==> config.mk <==
export PLATFORM = ihp-sg13g2
export DESIGN_NAME = gpu_scan_controller
export DESIGN_NICKNAME = d
export VERILOG_FILES = /design/src/rtl/gpu_pkg.sv /design/src/rtl/gpu_scan_timing.sv /design/src/rtl/gpu_scan_controller.sv
export SDC_FILE = /design/constraint.sdc
export NUM_CORES = 1
export LEC_CHECK = 0
export BUFFER_PORTS_ARGS = -buffer_cell sg13g2_buf_1
export CAP_MARGIN = 20
export CORE_ASPECT_RATIO = 1.25
export CORE_UTILIZATION = 30
export CTS_CLUSTER_DIAMETER = 60
export CTS_CLUSTER_SIZE = 6
export DETAILED_ROUTE_END_ITERATION = 10
export GPL_TIMING_DRIVEN = 0
export PLACE_DENSITY_LB_ADDON = 0.3
export RECOVER_POWER = 25
export SLEW_MARGIN = 5
export SYNTH_ARGS = -nofsm -noshare
export SYNTH_HDL_FRONTEND = slang
export SYNTH_SLANG_ARGS = --single-unit
==> constraint.sdc <==
create_clock -name clk -period 1.9 [get_ports clk]
set_input_delay 0.095 -clock clk [delete_from_list [all_inputs] [get_ports clk]]
set_output_delay 0.095 -clock clk [all_outputs]
set_load 0.01 [all_outputs]
==> src/rtl/gpu_pkg.sv <==
// Shared constants for the scope display scan controller: raster timing,
// colour width, config address map, layer enable bits and reset colours.
package gpu_pkg;

    localparam int H_ACTIVE = 800;
    localparam int H_FP     = 40;
    localparam int H_SYNC   = 128;
    localparam int H_BP     = 88;
    localparam int V_ACTIVE = 600;
    localparam int V_FP     = 1;
    localparam int V_SYNC   = 4;
    localparam int V_BP     = 23;

    localparam int COLOUR_W = 12;
    typedef logic [COLOUR_W-1:0] colour_t;

    typedef enum logic [1:0] {
        CFG_FRAME  = 2'd0,
        CFG_TRACE  = 2'd1,
        CFG_CURSOR = 2'd2,
        CFG_BG     = 2'd3
    } cfg_addr_e;

    localparam int EN_FRAME  = 0;
    localparam int EN_TRACE  = 1;
    localparam int EN_CURSOR = 2;

    localparam colour_t    RST_FRAME_COL  = 12'h555;
    localparam colour_t    RST_TRACE_COL  = 12'h0F0;
    localparam colour_t    RST_CURSOR_COL = 12'hFF0;
    localparam colour_t    RST_BG_COL     = 12'h000;
    localparam logic [2:0] RST_EN         = 3'b111;

endpackage

==> src/rtl/gpu_scan_timing.sv <==
// Raster counters for the scan controller: row/col bus, visible-area flag,
// sync regions and the frame commit point (first blanking line, pixel 0).
module gpu_scan_timing
    import gpu_pkg::*;
#(
    parameter int P_H_ACTIVE = H_ACTIVE,
    parameter int P_H_FP     = H_FP,
    parameter int P_H_SYNC   = H_SYNC,
    parameter int P_H_BP     = H_BP,
    parameter int P_V_ACTIVE = V_ACTIVE,
    parameter int P_V_FP     = V_FP,
    parameter int P_V_SYNC   = V_SYNC,
    parameter int P_V_BP     = V_BP
) (
    input  logic       clk,
    input  logic       rst_n,
    output logic [9:0] o_row,
    output logic [9:0] o_col,
    output logic       o_in_active,
    output logic       o_hsync_region,
    output logic       o_vsync_region,
    output logic       o_commit
);

    localparam logic [10:0] H_ACT_END = 11'(P_H_ACTIVE);
    localparam logic [10:0] HS_START  = 11'(P_H_ACTIVE + P_H_FP);
    localparam logic [10:0] HS_END    = 11'(P_H_ACTIVE + P_H_FP + P_H_SYNC - 1);
    localparam logic [10:0] H_LAST    = 11'(P_H_ACTIVE + P_H_FP + P_H_SYNC + P_H_BP - 1);
    localparam logic [9:0]  V_ACT_END = 10'(P_V_ACTIVE);
    localparam logic [9:0]  VS_START  = 10'(P_V_ACTIVE + P_V_FP);
    localparam logic [9:0]  VS_END    = 10'(P_V_ACTIVE + P_V_FP + P_V_SYNC - 1);
    localparam logic [9:0]  V_LAST    = 10'(P_V_ACTIVE + P_V_FP + P_V_SYNC + P_V_BP - 1);

    logic [10:0] r_hcnt;
    logic [9:0]  r_vcnt;
    logic        r_run;

    // The first clock after reset release only arms r_run, so the raster
    // starts at 0,0 with everything quiet while reset is held.
    always_ff @(posedge clk or negedge rst_n) begin
        if (!rst_n) begin
            r_run  <= 1'b0;
            r_hcnt <= '0;
            r_vcnt <= '0;
        end else if (!r_run) begin
            r_run <= 1'b1;
        end else if (r_hcnt == H_LAST) begin
            r_hcnt <= '0;
            r_vcnt <= (r_vcnt == V_LAST) ? 10'd0 : r_vcnt + 10'd1;
        end else begin
            r_hcnt <= r_hcnt + 11'd1;
        end
    end

    assign o_row          = r_vcnt;
    assign o_col          = r_hcnt[9:0];
    assign o_in_active    = r_run && (r_hcnt < H_ACT_END) && (r_vcnt < V_ACT_END);
    assign o_hsync_region = r_run && (r_hcnt >= HS_START) && (r_hcnt <= HS_END);
    assign o_vsync_region = r_run && (r_vcnt >= VS_START) && (r_vcnt <= VS_END);
    assign o_commit       = r_run && (r_hcnt == 11'd0) && (r_vcnt == V_ACT_END);

endmodule

==> src/rtl/gpu_scan_controller.sv <==
// Scan controller and layer mixer: drives row/col to the overlay layers,
// merges their hits by priority into a registered RGB444 pixel with syncs.
module gpu_scan_controller
    import gpu_pkg::*;
#(
    parameter int P_H_ACTIVE = H_ACTIVE,
    parameter int P_H_FP     = H_FP,
    parameter int P_H_SYNC   = H_SYNC,
    parameter int P_H_BP     = H_BP,
    parameter int P_V_ACTIVE = V_ACTIVE,
    parameter int P_V_FP     = V_FP,
    parameter int P_V_SYNC   = V_SYNC,
    parameter int P_V_BP     = V_BP
) (
    input  logic        clk,
    input  logic        rst_n,
    output logic [9:0]  row,
    output logic [9:0]  col,
    output logic        in_active,
    input  logic        frame_hit,
    input  logic        trace_hit,
    input  logic        cursor_hit,
    input  logic        cfg_valid,
    output logic        cfg_ready,
    input  logic [1:0]  cfg_addr,
    input  logic [14:0] cfg_data,
    output logic [11:0] rgb,
    output logic        hsync,
    output logic        vsync,
    output logic        de,
    output logic        frame_start
);

    logic    w_in_active;
    logic    w_hs_region;
    logic    w_vs_region;
    logic    w_commit;
    logic    w_wr;
    colour_t w_pix;

    colour_t    r_sh_frame, r_sh_trace, r_sh_cursor, r_sh_bg;
    colour_t    r_act_frame, r_act_trace, r_act_cursor, r_act_bg;
    logic [2:0] r_sh_en, r_act_en;

    gpu_scan_timing #(
        .P_H_ACTIVE (P_H_ACTIVE),
        .P_H_FP     (P_H_FP),
        .P_H_SYNC   (P_H_SYNC),
        .P_H_BP     (P_H_BP),
        .P_V_ACTIVE (P_V_ACTIVE),
        .P_V_FP     (P_V_FP),
        .P_V_SYNC   (P_V_SYNC),
        .P_V_BP     (P_V_BP)
    ) u_timing (
        .clk            (clk),
        .rst_n          (rst_n),
        .o_row          (row),
        .o_col          (col),
        .o_in_active    (w_in_active),
        .o_hsync_region (w_hs_region),
        .o_vsync_region (w_vs_region),
        .o_commit       (w_commit)
    );

    assign in_active = w_in_active;
    // Blocking writes on the commit cycle keeps the shadow stable while it is copied.
    assign cfg_ready = ~w_commit;
    assign w_wr      = cfg_valid & cfg_ready;

    always_ff @(posedge clk or negedge rst_n) begin
        if (!rst_n) begin
            r_sh_frame   <= RST_FRAME_COL;
            r_sh_trace   <= RST_TRACE_COL;
            r_sh_cursor  <= RST_CURSOR_COL;
            r_sh_bg      <= RST_BG_COL;
            r_sh_en      <= RST_EN;
            r_act_frame  <= RST_FRAME_COL;
            r_act_trace  <= RST_TRACE_COL;
            r_act_cursor <= RST_CURSOR_COL;
            r_act_bg     <= RST_BG_COL;
            r_act_en     <= RST_EN;
        end else if (w_commit) begin
            r_act_frame  <= r_sh_frame;
            r_act_trace  <= r_sh_trace;
            r_act_cursor <= r_sh_cursor;
            r_act_bg     <= r_sh_bg;
            r_act_en     <= r_sh_en;
        end else if (w_wr) begin
            case (cfg_addr)
                CFG_FRAME:  r_sh_frame  <= cfg_data[COLOUR_W-1:0];
                CFG_TRACE:  r_sh_trace  <= cfg_data[COLOUR_W-1:0];
                CFG_CURSOR: r_sh_cursor <= cfg_data[COLOUR_W-1:0];
                default: begin
                    r_sh_bg <= cfg_data[COLOUR_W-1:0];
                    r_sh_en <= cfg_data[14:12];
                end
            endcase
        end
    end

    always_comb begin
        w_pix = '0;
        if (w_in_active) begin
            if (cursor_hit && r_act_en[EN_CURSOR]) begin
                w_pix = r_act_cursor;
            end else if (trace_hit && r_act_en[EN_TRACE]) begin
                w_pix = r_act_trace;
            end else if (frame_hit && r_act_en[EN_FRAME]) begin
                w_pix = r_act_frame;
            end else begin
                w_pix = r_act_bg;
            end
        end
    end

    always_ff @(posedge clk or negedge rst_n) begin
        if (!rst_n) begin
            rgb         <= '0;
            hsync       <= 1'b0;
            vsync       <= 1'b0;
            de          <= 1'b0;
            frame_start <= 1'b0;
        end else begin
            rgb         <= w_pix;
            hsync       <= w_hs_region;
            vsync       <= w_vs_region;
            de          <= w_in_active;
            frame_start <= w_commit;
        end
    end

endmodule

# Word level (Yosys, flattened, before mapping)
# Cells that the tools add are included.
[word_totals]
register_bits = 140
input_bits = 23
[classes]
n_addsub = 2
order_cmp = 6
eq_ne = 5
mux = 6
bitwise = 3
n_reduce_logical = 19
[ops]
columns = ["operator", "count"]
rows = [
  ["$mux 12", 4],
  ["$eq 10x10->1 const B", 2],
  ["$reduce_and 3->1", 4],
  ["$add 11x1->11 const B", 1],
  ["$eq 11x11->1 const B", 1],
  ["$ge 11x10->1 const B", 1],
  ["$le 11x10->1 const B", 1],
  ["$logic_and 1x1->1", 11],
  ["$logic_not 11->1", 1],
  ["$lt 11x10->1 const B", 1],
  ["$mux 11", 1],
  ["$add 10x1->10 const B", 1],
  ["$ge 10x10->1 const B", 1],
  ["$le 10x10->1 const B", 1],
  ["$lt 10x10->1 const B", 1],
  ["$mux 10", 1],
  ["$reduce_or 3->1", 1],
  ["$eq 2x1->1 const B", 1],
  ["$eq 2x2->1 const B", 1],
  ["$logic_not 2->1", 1],
  ["$not 1->1", 2],
  ["$reduce_and 2->1", 1],
  ["$and 1x1->1", 1],
]

# Longest topological paths before layout
# Gate-level depths: netlist of run 1.
[depth]
word_depth = 6
depth_mapped = 8

# By module
# A second synthesis of run 1 with hierarchy kept.
[unflattened]
hier_cells = 491
area_unflattened_um2 = 10969.8
[modules_own_cells]
columns = ["mod", "instances", "cells_per_inst", "area_per_inst_um2", "seq_area_each_um2"]
rows = [
  ["gpu_scan_controller", 1, 345, 8647.4, 5780.7],
  ["gpu_scan_timing", 1, 146, 2322.4, 1077.8],
]

# Least setup slack after synthesis of run 1
# No wires, ideal clock.
[synth_timing]
path_kind = "register to register"
startpoint = "reg u_timing.r_hcnt[7]"
endpoint = "reg r_sh_bg[10]"
setup_time_ps = 122
arrival_ps = 1247
required_ps = 1778
setup_slack_ps = 531
path_stages_with_launch = 9
n_path_buf = 3
synth_period_minus_slack_ps = 1369
path_cell_list = "dfrbpq_1 -> buf_4 -> nor4_2 -> nand3_1 -> nor4_2 -> or2_1 -> buf_8 -> buf_8 -> mux2_1"
[synth_via]
elab_chain_len = 6
[synth_lines]
columns = ["item", "line", "rtl"]
rows = [
  ["from (decl)", "gpu_scan_timing.sv:34", "logic [10:0] r_hcnt;"],
  ["from (signal assigned)", "gpu_scan_timing.sv:51", "r_hcnt <= r_hcnt + 11'd1;"],
  ["$logic_not 11->1 (*)", "gpu_scan_timing.sv:60", "assign o_commit = r_run && (r_hcnt == 11'd0) && (r_vcnt == V_ACT_END);"],
  ["$logic_and 1x1->1 (*) (2 in series)", "gpu_scan_timing.sv:60", ""],
  ["$not 1->1 (no source line) (*)", "-", ""],
  ["$and 1x1->1", "gpu_scan_controller.sv:68", "assign w_wr = cfg_valid & cfg_ready;"],
  ["$reduce_and 3->1 (no source line) (*)", "-", ""],
  ["to (signal assigned)", "gpu_scan_controller.sv:94", "r_sh_bg <= cfg_data[COLOUR_W-1:0];"],
  ["to (decl)", "gpu_scan_controller.sv:41", "colour_t r_sh_frame, r_sh_trace, r_sh_cursor, r_sh_bg;"],
]
# Every way passes the cells marked *; elsewhere a longest branch is shown, timed or not.
# A chain may end at the register's enable or synchronous reset.

# Worst setup path after layout of run 1
[layout_timing]
startpoint = "reg u_timing.r_hcnt[6]"
endpoint = "reg r_act_frame[0]"
[layout_via]
elab_chain_len = 3
[layout_lines]
columns = ["item", "line", "rtl"]
rows = [
  ["$logic_not 11->1", "gpu_scan_timing.sv:60", ""],
  ["$logic_and 1x1->1 (2 in series)", "gpu_scan_timing.sv:60", ""],
  ["to (signal assigned)", "gpu_scan_controller.sv:83", "r_act_frame <= r_sh_frame;"],
  ["to (decl)", "gpu_scan_controller.sv:42", "colour_t r_act_frame, r_act_trace, r_act_cursor, r_act_bg;"],
]
# No other way between the ends.

==> results of run 1 <==
metrics by stage:
| stage | instances | total power [mW] | hold WS [ns] |
|---|---|---|---|
| 2_1_floorplan | 495 | 4.763 | 0.1763 |
| 3_3_place_gp | 555 | 4.971 | 0.2620 |
| 3_5_place_dp | 596 | 4.972 | 0.2540 |
| 4_1_cts | 675 | 8.577 | 0.06002 |
| 5_1_grt | 675 | 8.793 | 0.06192 |
| 6_report | 675 | 8.529 | 0.08007 |
logic make-up (layout without fill, tap and decap cells):
family / after synthesis / after routing / synth area share (%)
mux: 111 / 111 / 17.97
buf+inv: 63 / 243 / 5.325
compound gates: 37 / 37 / 3.043
xor+xnor: 16 / 16 / 2.072
flops: 140 / 140 / 61.19
other cells: 1 / 1 / 0.06475
simple gates: 127 / 127 / 10.34
worst register-to-register path, stage by stage (launching register included):
cell and delay (ns):
dfrbpq_1 0.18, buf_4 0.09, nor4_2 0.18, nand3_1 0.14
nor4_2 0.15, buf_2 0.13, buf_8 0.08, buf_2 0.15
buf_8 0.12, buf_2 0.18, mux2_1 0.20
path summary, 6_finish.rpt:
kind	startpoint	endpoint
setup / recovery	u_timing.r_hcnt[6]	r_act_frame[0]
setup reg to reg	u_timing.r_hcnt[6]	r_act_frame[0]
min in group asynchronous	rst_n	u_timing.r_hcnt[9]
max in group asynchronous	rst_n	r_act_bg[8]
hold / removal	cfg_addr[1]	r_sh_en[2]
hold reg to reg	r_sh_frame[6]	r_act_frame[6]
cell usage in the layout (no fill, tap or decap), types with 2 or more instances in the layout:
master	netlist	layout
xor2_1	5	5
nor3_1	5	5
a21oi_1	14	14
and4_1	6	6
nand4_1	5	5
nand2_1	29	29
nand3_1	21	21
buf_16	0	16
nor4_2	2	2
nor2b_1	5	5
nand2b_1	11	11
dfrbpq_1	140	140
nor2_1	19	19
nand3b_1	2	2
xnor2_1	11	11
buf_2	4	14
dlygate4sd3_1	0	15
nor4_1	4	4
or3_1	2	2
buf_8	9	42
buf_4	3	4
or2_1	7	7
mux2_1	111	111
buf_1	27	120
and2_1	7	7
o21ai_1	21	21
inv_1	20	32
per-layer routing:
metal	vias to the layer above	global-route usage (%)	wire, um
Metal1	2151	-	-
Metal2	1948	13.70	11310
Metal3	76	9.198	9490
Metal4	0	0.09269	393
Metal5	-	0	0
state kept, by name (all words and copies together), names as in the netlist, 12 cells and up:
signal        cells
r_act_bg         12
r_act_cursor     12
r_act_frame      12
r_act_trace      12
r_sh_bg          12
r_sh_cursor      12
r_sh_frame       12
r_sh_trace       12
rgb              12
layout make-up:
cell class | instances | share of cell area [%]
plain buffers | 43 | 3.536
clock buffers | 49 | 10.90
clock inverters | 12 | 0.4732
inverters | 20 | 0.7886
multi-input cells | 291 | 27.14
flip-flops and latches | 140 | 49.68
tie cells | 1 | 0.05258
repair buffers | 119 | 7.426
power by group through the flow:
stage	sequential, mW	combinational [mW]	clock, mW
final	4.45	0.508	3.57
after global routing	4.47	0.560	3.76
after CTS	4.45	0.514	3.61
after detailed placement	4.48	0.490	0
after global placement	4.51	0.466	0
after floorplan	4.45	0.315	0
timing repair:
item	in CTS	in global routing
endpoints found under the hold margin	42	0
endpoints found under the setup margin	38	27
hold buffers	15	0
pin swaps	1	0
setup buffers	3	0
gates resized for setup	4	7
==> impl_metrics.ini, run 1 <==
[sta]
setup-violations-final = 0
rsz0062_at_grt = false
fanout_violations = 1
finalCriticalPeriod_ns = 1.736
fmaxAchievable_mhz = 576.1
setup_slack_ns = 0.1641
worst_slew_pin_slew_ns = 0.4445
finalMaxSlewViolations = 0
finalSetupTns_ns = 0
finalHoldViolCount = 0
min_period_over_period_pct = 91.36
timing.max_slew.rel_slack_pct = 82.27
skew_ns = 0.01243

[layout]
synthToLayoutAreaGrowth_pct = 23.15
diodes = 0
utilization_pct = 37.84
design_area_sq_um = 13800
final_layout_size_suffix_gt1_share_pct = 11.70
regArea_sq_um = 6858
fill_cells = 2230
finalNetCount = 688
multi_input_area_sq_um = 3747

[floorplan]
io_pins = 61
dieArea_sq_um = 52200
well_tap_count = 0
start_util_pct = 30.73
dieWidth_um = 207.9
die_height_um = 251.1
num_rows = 56
core_area_sq_um = 36480

[global_route]
grt_pass1_wl_mm = 32.59
grtUsageTotal_pct = 5.642
grt_max_degree = 17
grt_pass1_vias = 4607
antenna_found_initial = 0
grt-ovfl-total = 0

[hold_path]
min_path_cells = 4
hold_class = primary input to register

[synthesis]
synthTopCellsByCount = dfrbpq_1, mux2_1, nand2_1, buf_1
synth-seq-area-share_pct = 61.19
synth_seq_cells = 140
synth_ff_type = dfrbpq_1
synth_nets = 518
yosys-top-cells-area = dfrbpq_1, mux2_1, buf_8
synth_top_area_share_pct = 61.19
post_synth_instance_area_sq_um = 11210
syn_area_per_cell_sq_um = 22.65
postSynthCellCount = 495
yosys.area.top_type = dfrbpq_1
ys_types = 30
synthMostInstantiatedCell = dfrbpq_1
ys_warn_count = 1

[setup_path]
cp_common_cell = buf_2
worstPathRequired_ns = 2.14
rrSetupSlack_ns = 0.16
ff2ff_path_depth = 10
end_kind = register
slowest_delay_ns = 0.20
crit_chain = buf_4 -> nor4_2 -> nand3_1 -> nor4_2 -> buf_2 -> buf_8 -> buf_2 -> buf_8 -> buf_2 -> mux2_1
critPathKind = register to register
cp.depth = 10
path_delay_family = buffers and inverters
cpMaxStageDelayCell = mux2_1
cp-start-kind = register
critPathBufInv = 6
critPathMaxFanout = 8
worstPathArrival_ns = 1.97

[pwr]
internal_power_mw = 7.116
p_seq_share_pct = 52.2
power_frac_comb_pct = 6.0
p_sw_share_pct = 16.55
power.share.clock_pct = 41.8
p_per_area_nw_per_um2 = 617.8
leakage_nw = 1515
ir_drop_uv = 4578
netSwitchingPower_mw = 1.411

[route]
routed_wl_mm = 21.20
via_count = 4175
firstDrtPassIters = 4
vias_per_cell = 6.185
drt_iter0_drc = 129
ant_nets = 0
avgRoutedWirePerCell_um = 31.40
drcViolationCount = 0

[clock_network]
cts_tree = built
cts-buffers-inserted = 49
cts_sinks = 140
clockBufferDepth = 3
clk_pin_slew_worst_paths_ns = 0.02
htreeDepth = 5
clkLatencyLatePin_ns = 0.37
cts_root_buf = buf_8

[run_status]
violations = fanout limit
outcome = finished, violations left

[place]
routabilityCongestion = 0.5229
hpwl_mm = 15.63
port_buffers = 60
dpl_cell_area_sq_um = 11940
post-place-ws_ns = -0.2196

[flow_run]
drv_cap = 0
Power figures use the tool's default switching activity.
==> inputs of run 2 (changes only) <==
--- a/config.mk
+++ b/config.mk
@@ -5,7 +5,7 @@
 export SDC_FILE = /design/constraint.sdc
 export NUM_CORES = 1
 export LEC_CHECK = 0
-export BUFFER_PORTS_ARGS = -buffer_cell sg13g2_buf_1
+export BUFFER_PORTS_ARGS = -buffer_cell sg13g2_buf_2
 export CAP_MARGIN = 20
 export CORE_ASPECT_RATIO = 1.25
 export CORE_UTILIZATION = 30
==> run 2 against run 1 <==
  * The flow still finishes with violations (fanout limit)
  * Critical path depth stayed put
  * Highest routed layer unchanged
  * Flip-flop and latch count unchanged
  * Global-route usage is essentially flat
  * Utilization up 0.26 points
  * Critical endpoint is now r_sh_cursor[11]
  * Wire length rose by 0.65%
  * Setup slack got worse by 0.048 ns
  * Register-to-register slack lost 0.05 ns
  * Maximum frequency is 2.7% lower
==> impl_metrics.ini, run 2 (synthesis results as in run 1) <==
[run_status]
outcome = finished, violations left
violations = fanout limit

[route]
drcViolationCount = 0
via_count = 4167
firstDrtPassIters = 4
ant_nets = 0
vias_per_cell = 6.192
avgRoutedWirePerCell_um = 31.70
drt_iter0_drc = 156
routed_wl_mm = 21.33

[layout]
finalNetCount = 686
layout.cells.non_filler = 673
final_layout_size_suffix_gt1_share_pct = 20.65
design_area_sq_um = 13900
synthToLayoutAreaGrowth_pct = 23.99
multi_input_area_sq_um = 3754
most-common-layout-cells = dfrbpq_1, mux2_1, buf_2, buf_1, buf_8
utilization_pct = 38.10
diodes = 0
layout_commonest_cell = dfrbpq_1
fill_cells = 2249
regArea_sq_um = 6858

[clock_network]
clockBufferDepth = 3
cts_tree = built
cts_sinks = 140
clkLatencyLatePin_ns = 0.37
cts-buffers-inserted = 49
htreeDepth = 5
clk_pin_slew_worst_paths_ns = 0.02
cts_root_buf = buf_8

[pwr]
ir_drop_uv = 4410
internal_power_mw = 7.139
power_frac_comb_pct = 6.2
netSwitchingPower_mw = 1.419
p_seq_share_pct = 52.0
p_sw_share_pct = 16.58
power.share.clock_pct = 41.8
leakage_nw = 1508
p_per_area_nw_per_um2 = 615.8

[setup_path]
cpMaxStageDelayCell = nor4_2
worstPathRequired_ns = 2.14
worstPathArrival_ns = 2.03
rrSetupSlack_ns = 0.12
ff2ff_path_depth = 10
critPathKind = register to register
end_kind = register
startpoint = u_timing.o_row[5]
slowest_delay_ns = 0.26
rr_endpoint = r_sh_cursor[11]
r2r-start = u_timing.o_row[5]
path_delay_family = buffers and inverters
critPathBufInv = 6
endpoint = r_sh_cursor[11]
cp.depth = 10
crit_chain = buf_1 -> buf_1 -> nand2b_1 -> nor4_2 -> buf_2 -> or3_1 -> buf_2 -> buf_8 -> buf_2 -> mux2_1
cp_common_cell = buf_2
critPathMaxFanout = 8
cp-start-kind = register

[floorplan]
dieArea_sq_um = 52200
core_area_sq_um = 36480
well_tap_count = 0
dieWidth_um = 207.9
die_height_um = 251.1
io_pins = 61
start_util_pct = 30.73
num_rows = 56

[sta]
finalMaxSlewViolations = 0
fmaxAchievable_mhz = 560.7
finalHoldViolCount = 0
setup-violations-final = 0
fanout_violations = 1
holdWs_ns = 0.06306
timing.max_slew.rel_slack_pct = 83.11
min_period_over_period_pct = 93.87
worst_slew_pin_slew_ns = 0.4236
skew_ns = 0.005796
finalCriticalPeriod_ns = 1.784
rsz0062_at_grt = false

[global_route]
grt_pass1_wl_mm = 32.77
grt-ovfl-total = 0
grtUsageTotal_pct = 5.669
grt_max_degree = 17
grt_pass1_vias = 4666
antenna_found_initial = 0

[place]
routabilityCongestion = 0.5245
hpwl_mm = 15.68
dpl_cell_area_sq_um = 12050
port_buffers = 60
placed_cells = 596

[hold_path]
hold_class = primary input to register

[flow_run]
drv_cap = 0
run 2: changes by cell type in the layout (fill, tap and decap cells not counted):
| cell | delta |
|---|---|
| nor3_2 | +1 |
| nor3_1 | -1 |
| buf_2 | +60 |
| buf_1 | -61 |
| buf_4 | -1 |
run 2: final cells by class:
cell class                 instances  share of cell area [%]
buffer                            43                   3.512
timing repair buffer             117                   8.003
inverter                          20                  0.7833
multi-input combinational        291                   27.01
sequential                       140                   49.35
tie                                1                 0.05222
clock inverter                    12                  0.4700
clock buffer                      49                   10.82
run 2: worst min-delay path: stages:
cell,delay [ns]
buf_2,0.07
nand3_1,0.09
o21ai_1,0.08
o21ai_1,0.04
run 2: timing repair:
action | in CTS | in global routing
hold endpoints to repair | 51 | 0
hold buffers | 15 | 0
pin swaps | 1 | 1
setup endpoints to repair | 39 | 14
gates resized for setup | 7 | 4
setup buffers | 1 | 0
run 2: power groups by stage:
| stage | combinational, mW | sequential (mW) | clock, mW |
|---|---|---|---|
| final | 0.531 | 4.45 | 3.57 |
| after global routing | 0.586 | 4.48 | 3.76 |
| after CTS | 0.539 | 4.45 | 3.62 |
| after detailed placement | 0.514 | 4.48 | 0 |
| after global placement | 0.487 | 4.48 | 0 |
| after floorplan | 0.315 | 4.45 | 0 |
run 2: per-stage QoR:
step           power [mW]  worst slack [ns]  setup TNS (ns)
6_report            8.559            0.1164               0
5_1_grt             8.827          0.005303               0
4_1_cts             8.609           0.05503               0
3_5_place_dp        4.997           -0.2117          -4.997
3_3_place_gp        4.970          -0.09885          -8.673
2_1_floorplan       4.763            0.5309               0
run 2: worst min-delay path by stage:
| stage | start | to | slack [ns] | cells after the start |
|---|---|---|---|---|
| after global routing | cfg_addr[0] | r_sh_trace[0] | 0.06 | 4 |
| after CTS | cfg_addr[1] | r_sh_en[1] | 0.05 | 4 |
| final | cfg_addr[1] | r_sh_en[1] | 0.06 | 4 |
| after global placement | cfg_data[14] | r_sh_en[2] | 0.25 | 2 |
| after detailed placement | cfg_data[13] | r_sh_en[1] | 0.25 | 2 |
| after floorplan | cfg_data[12] | r_sh_en[0] | 0.18 | 1 |
run 2: per-layer routing:
| metal | vias to the layer above | wire length, um | GRT usage, % |
|---|---|---|---|
| Metal1 | 2149 | - | - |
| Metal2 | 1962 | 11140 | 13.88 |
| Metal3 | 56 | 9698 | 9.225 |
| Metal4 | 0 | 496 | 0 |
| Metal5 | - | 0 | 0 |
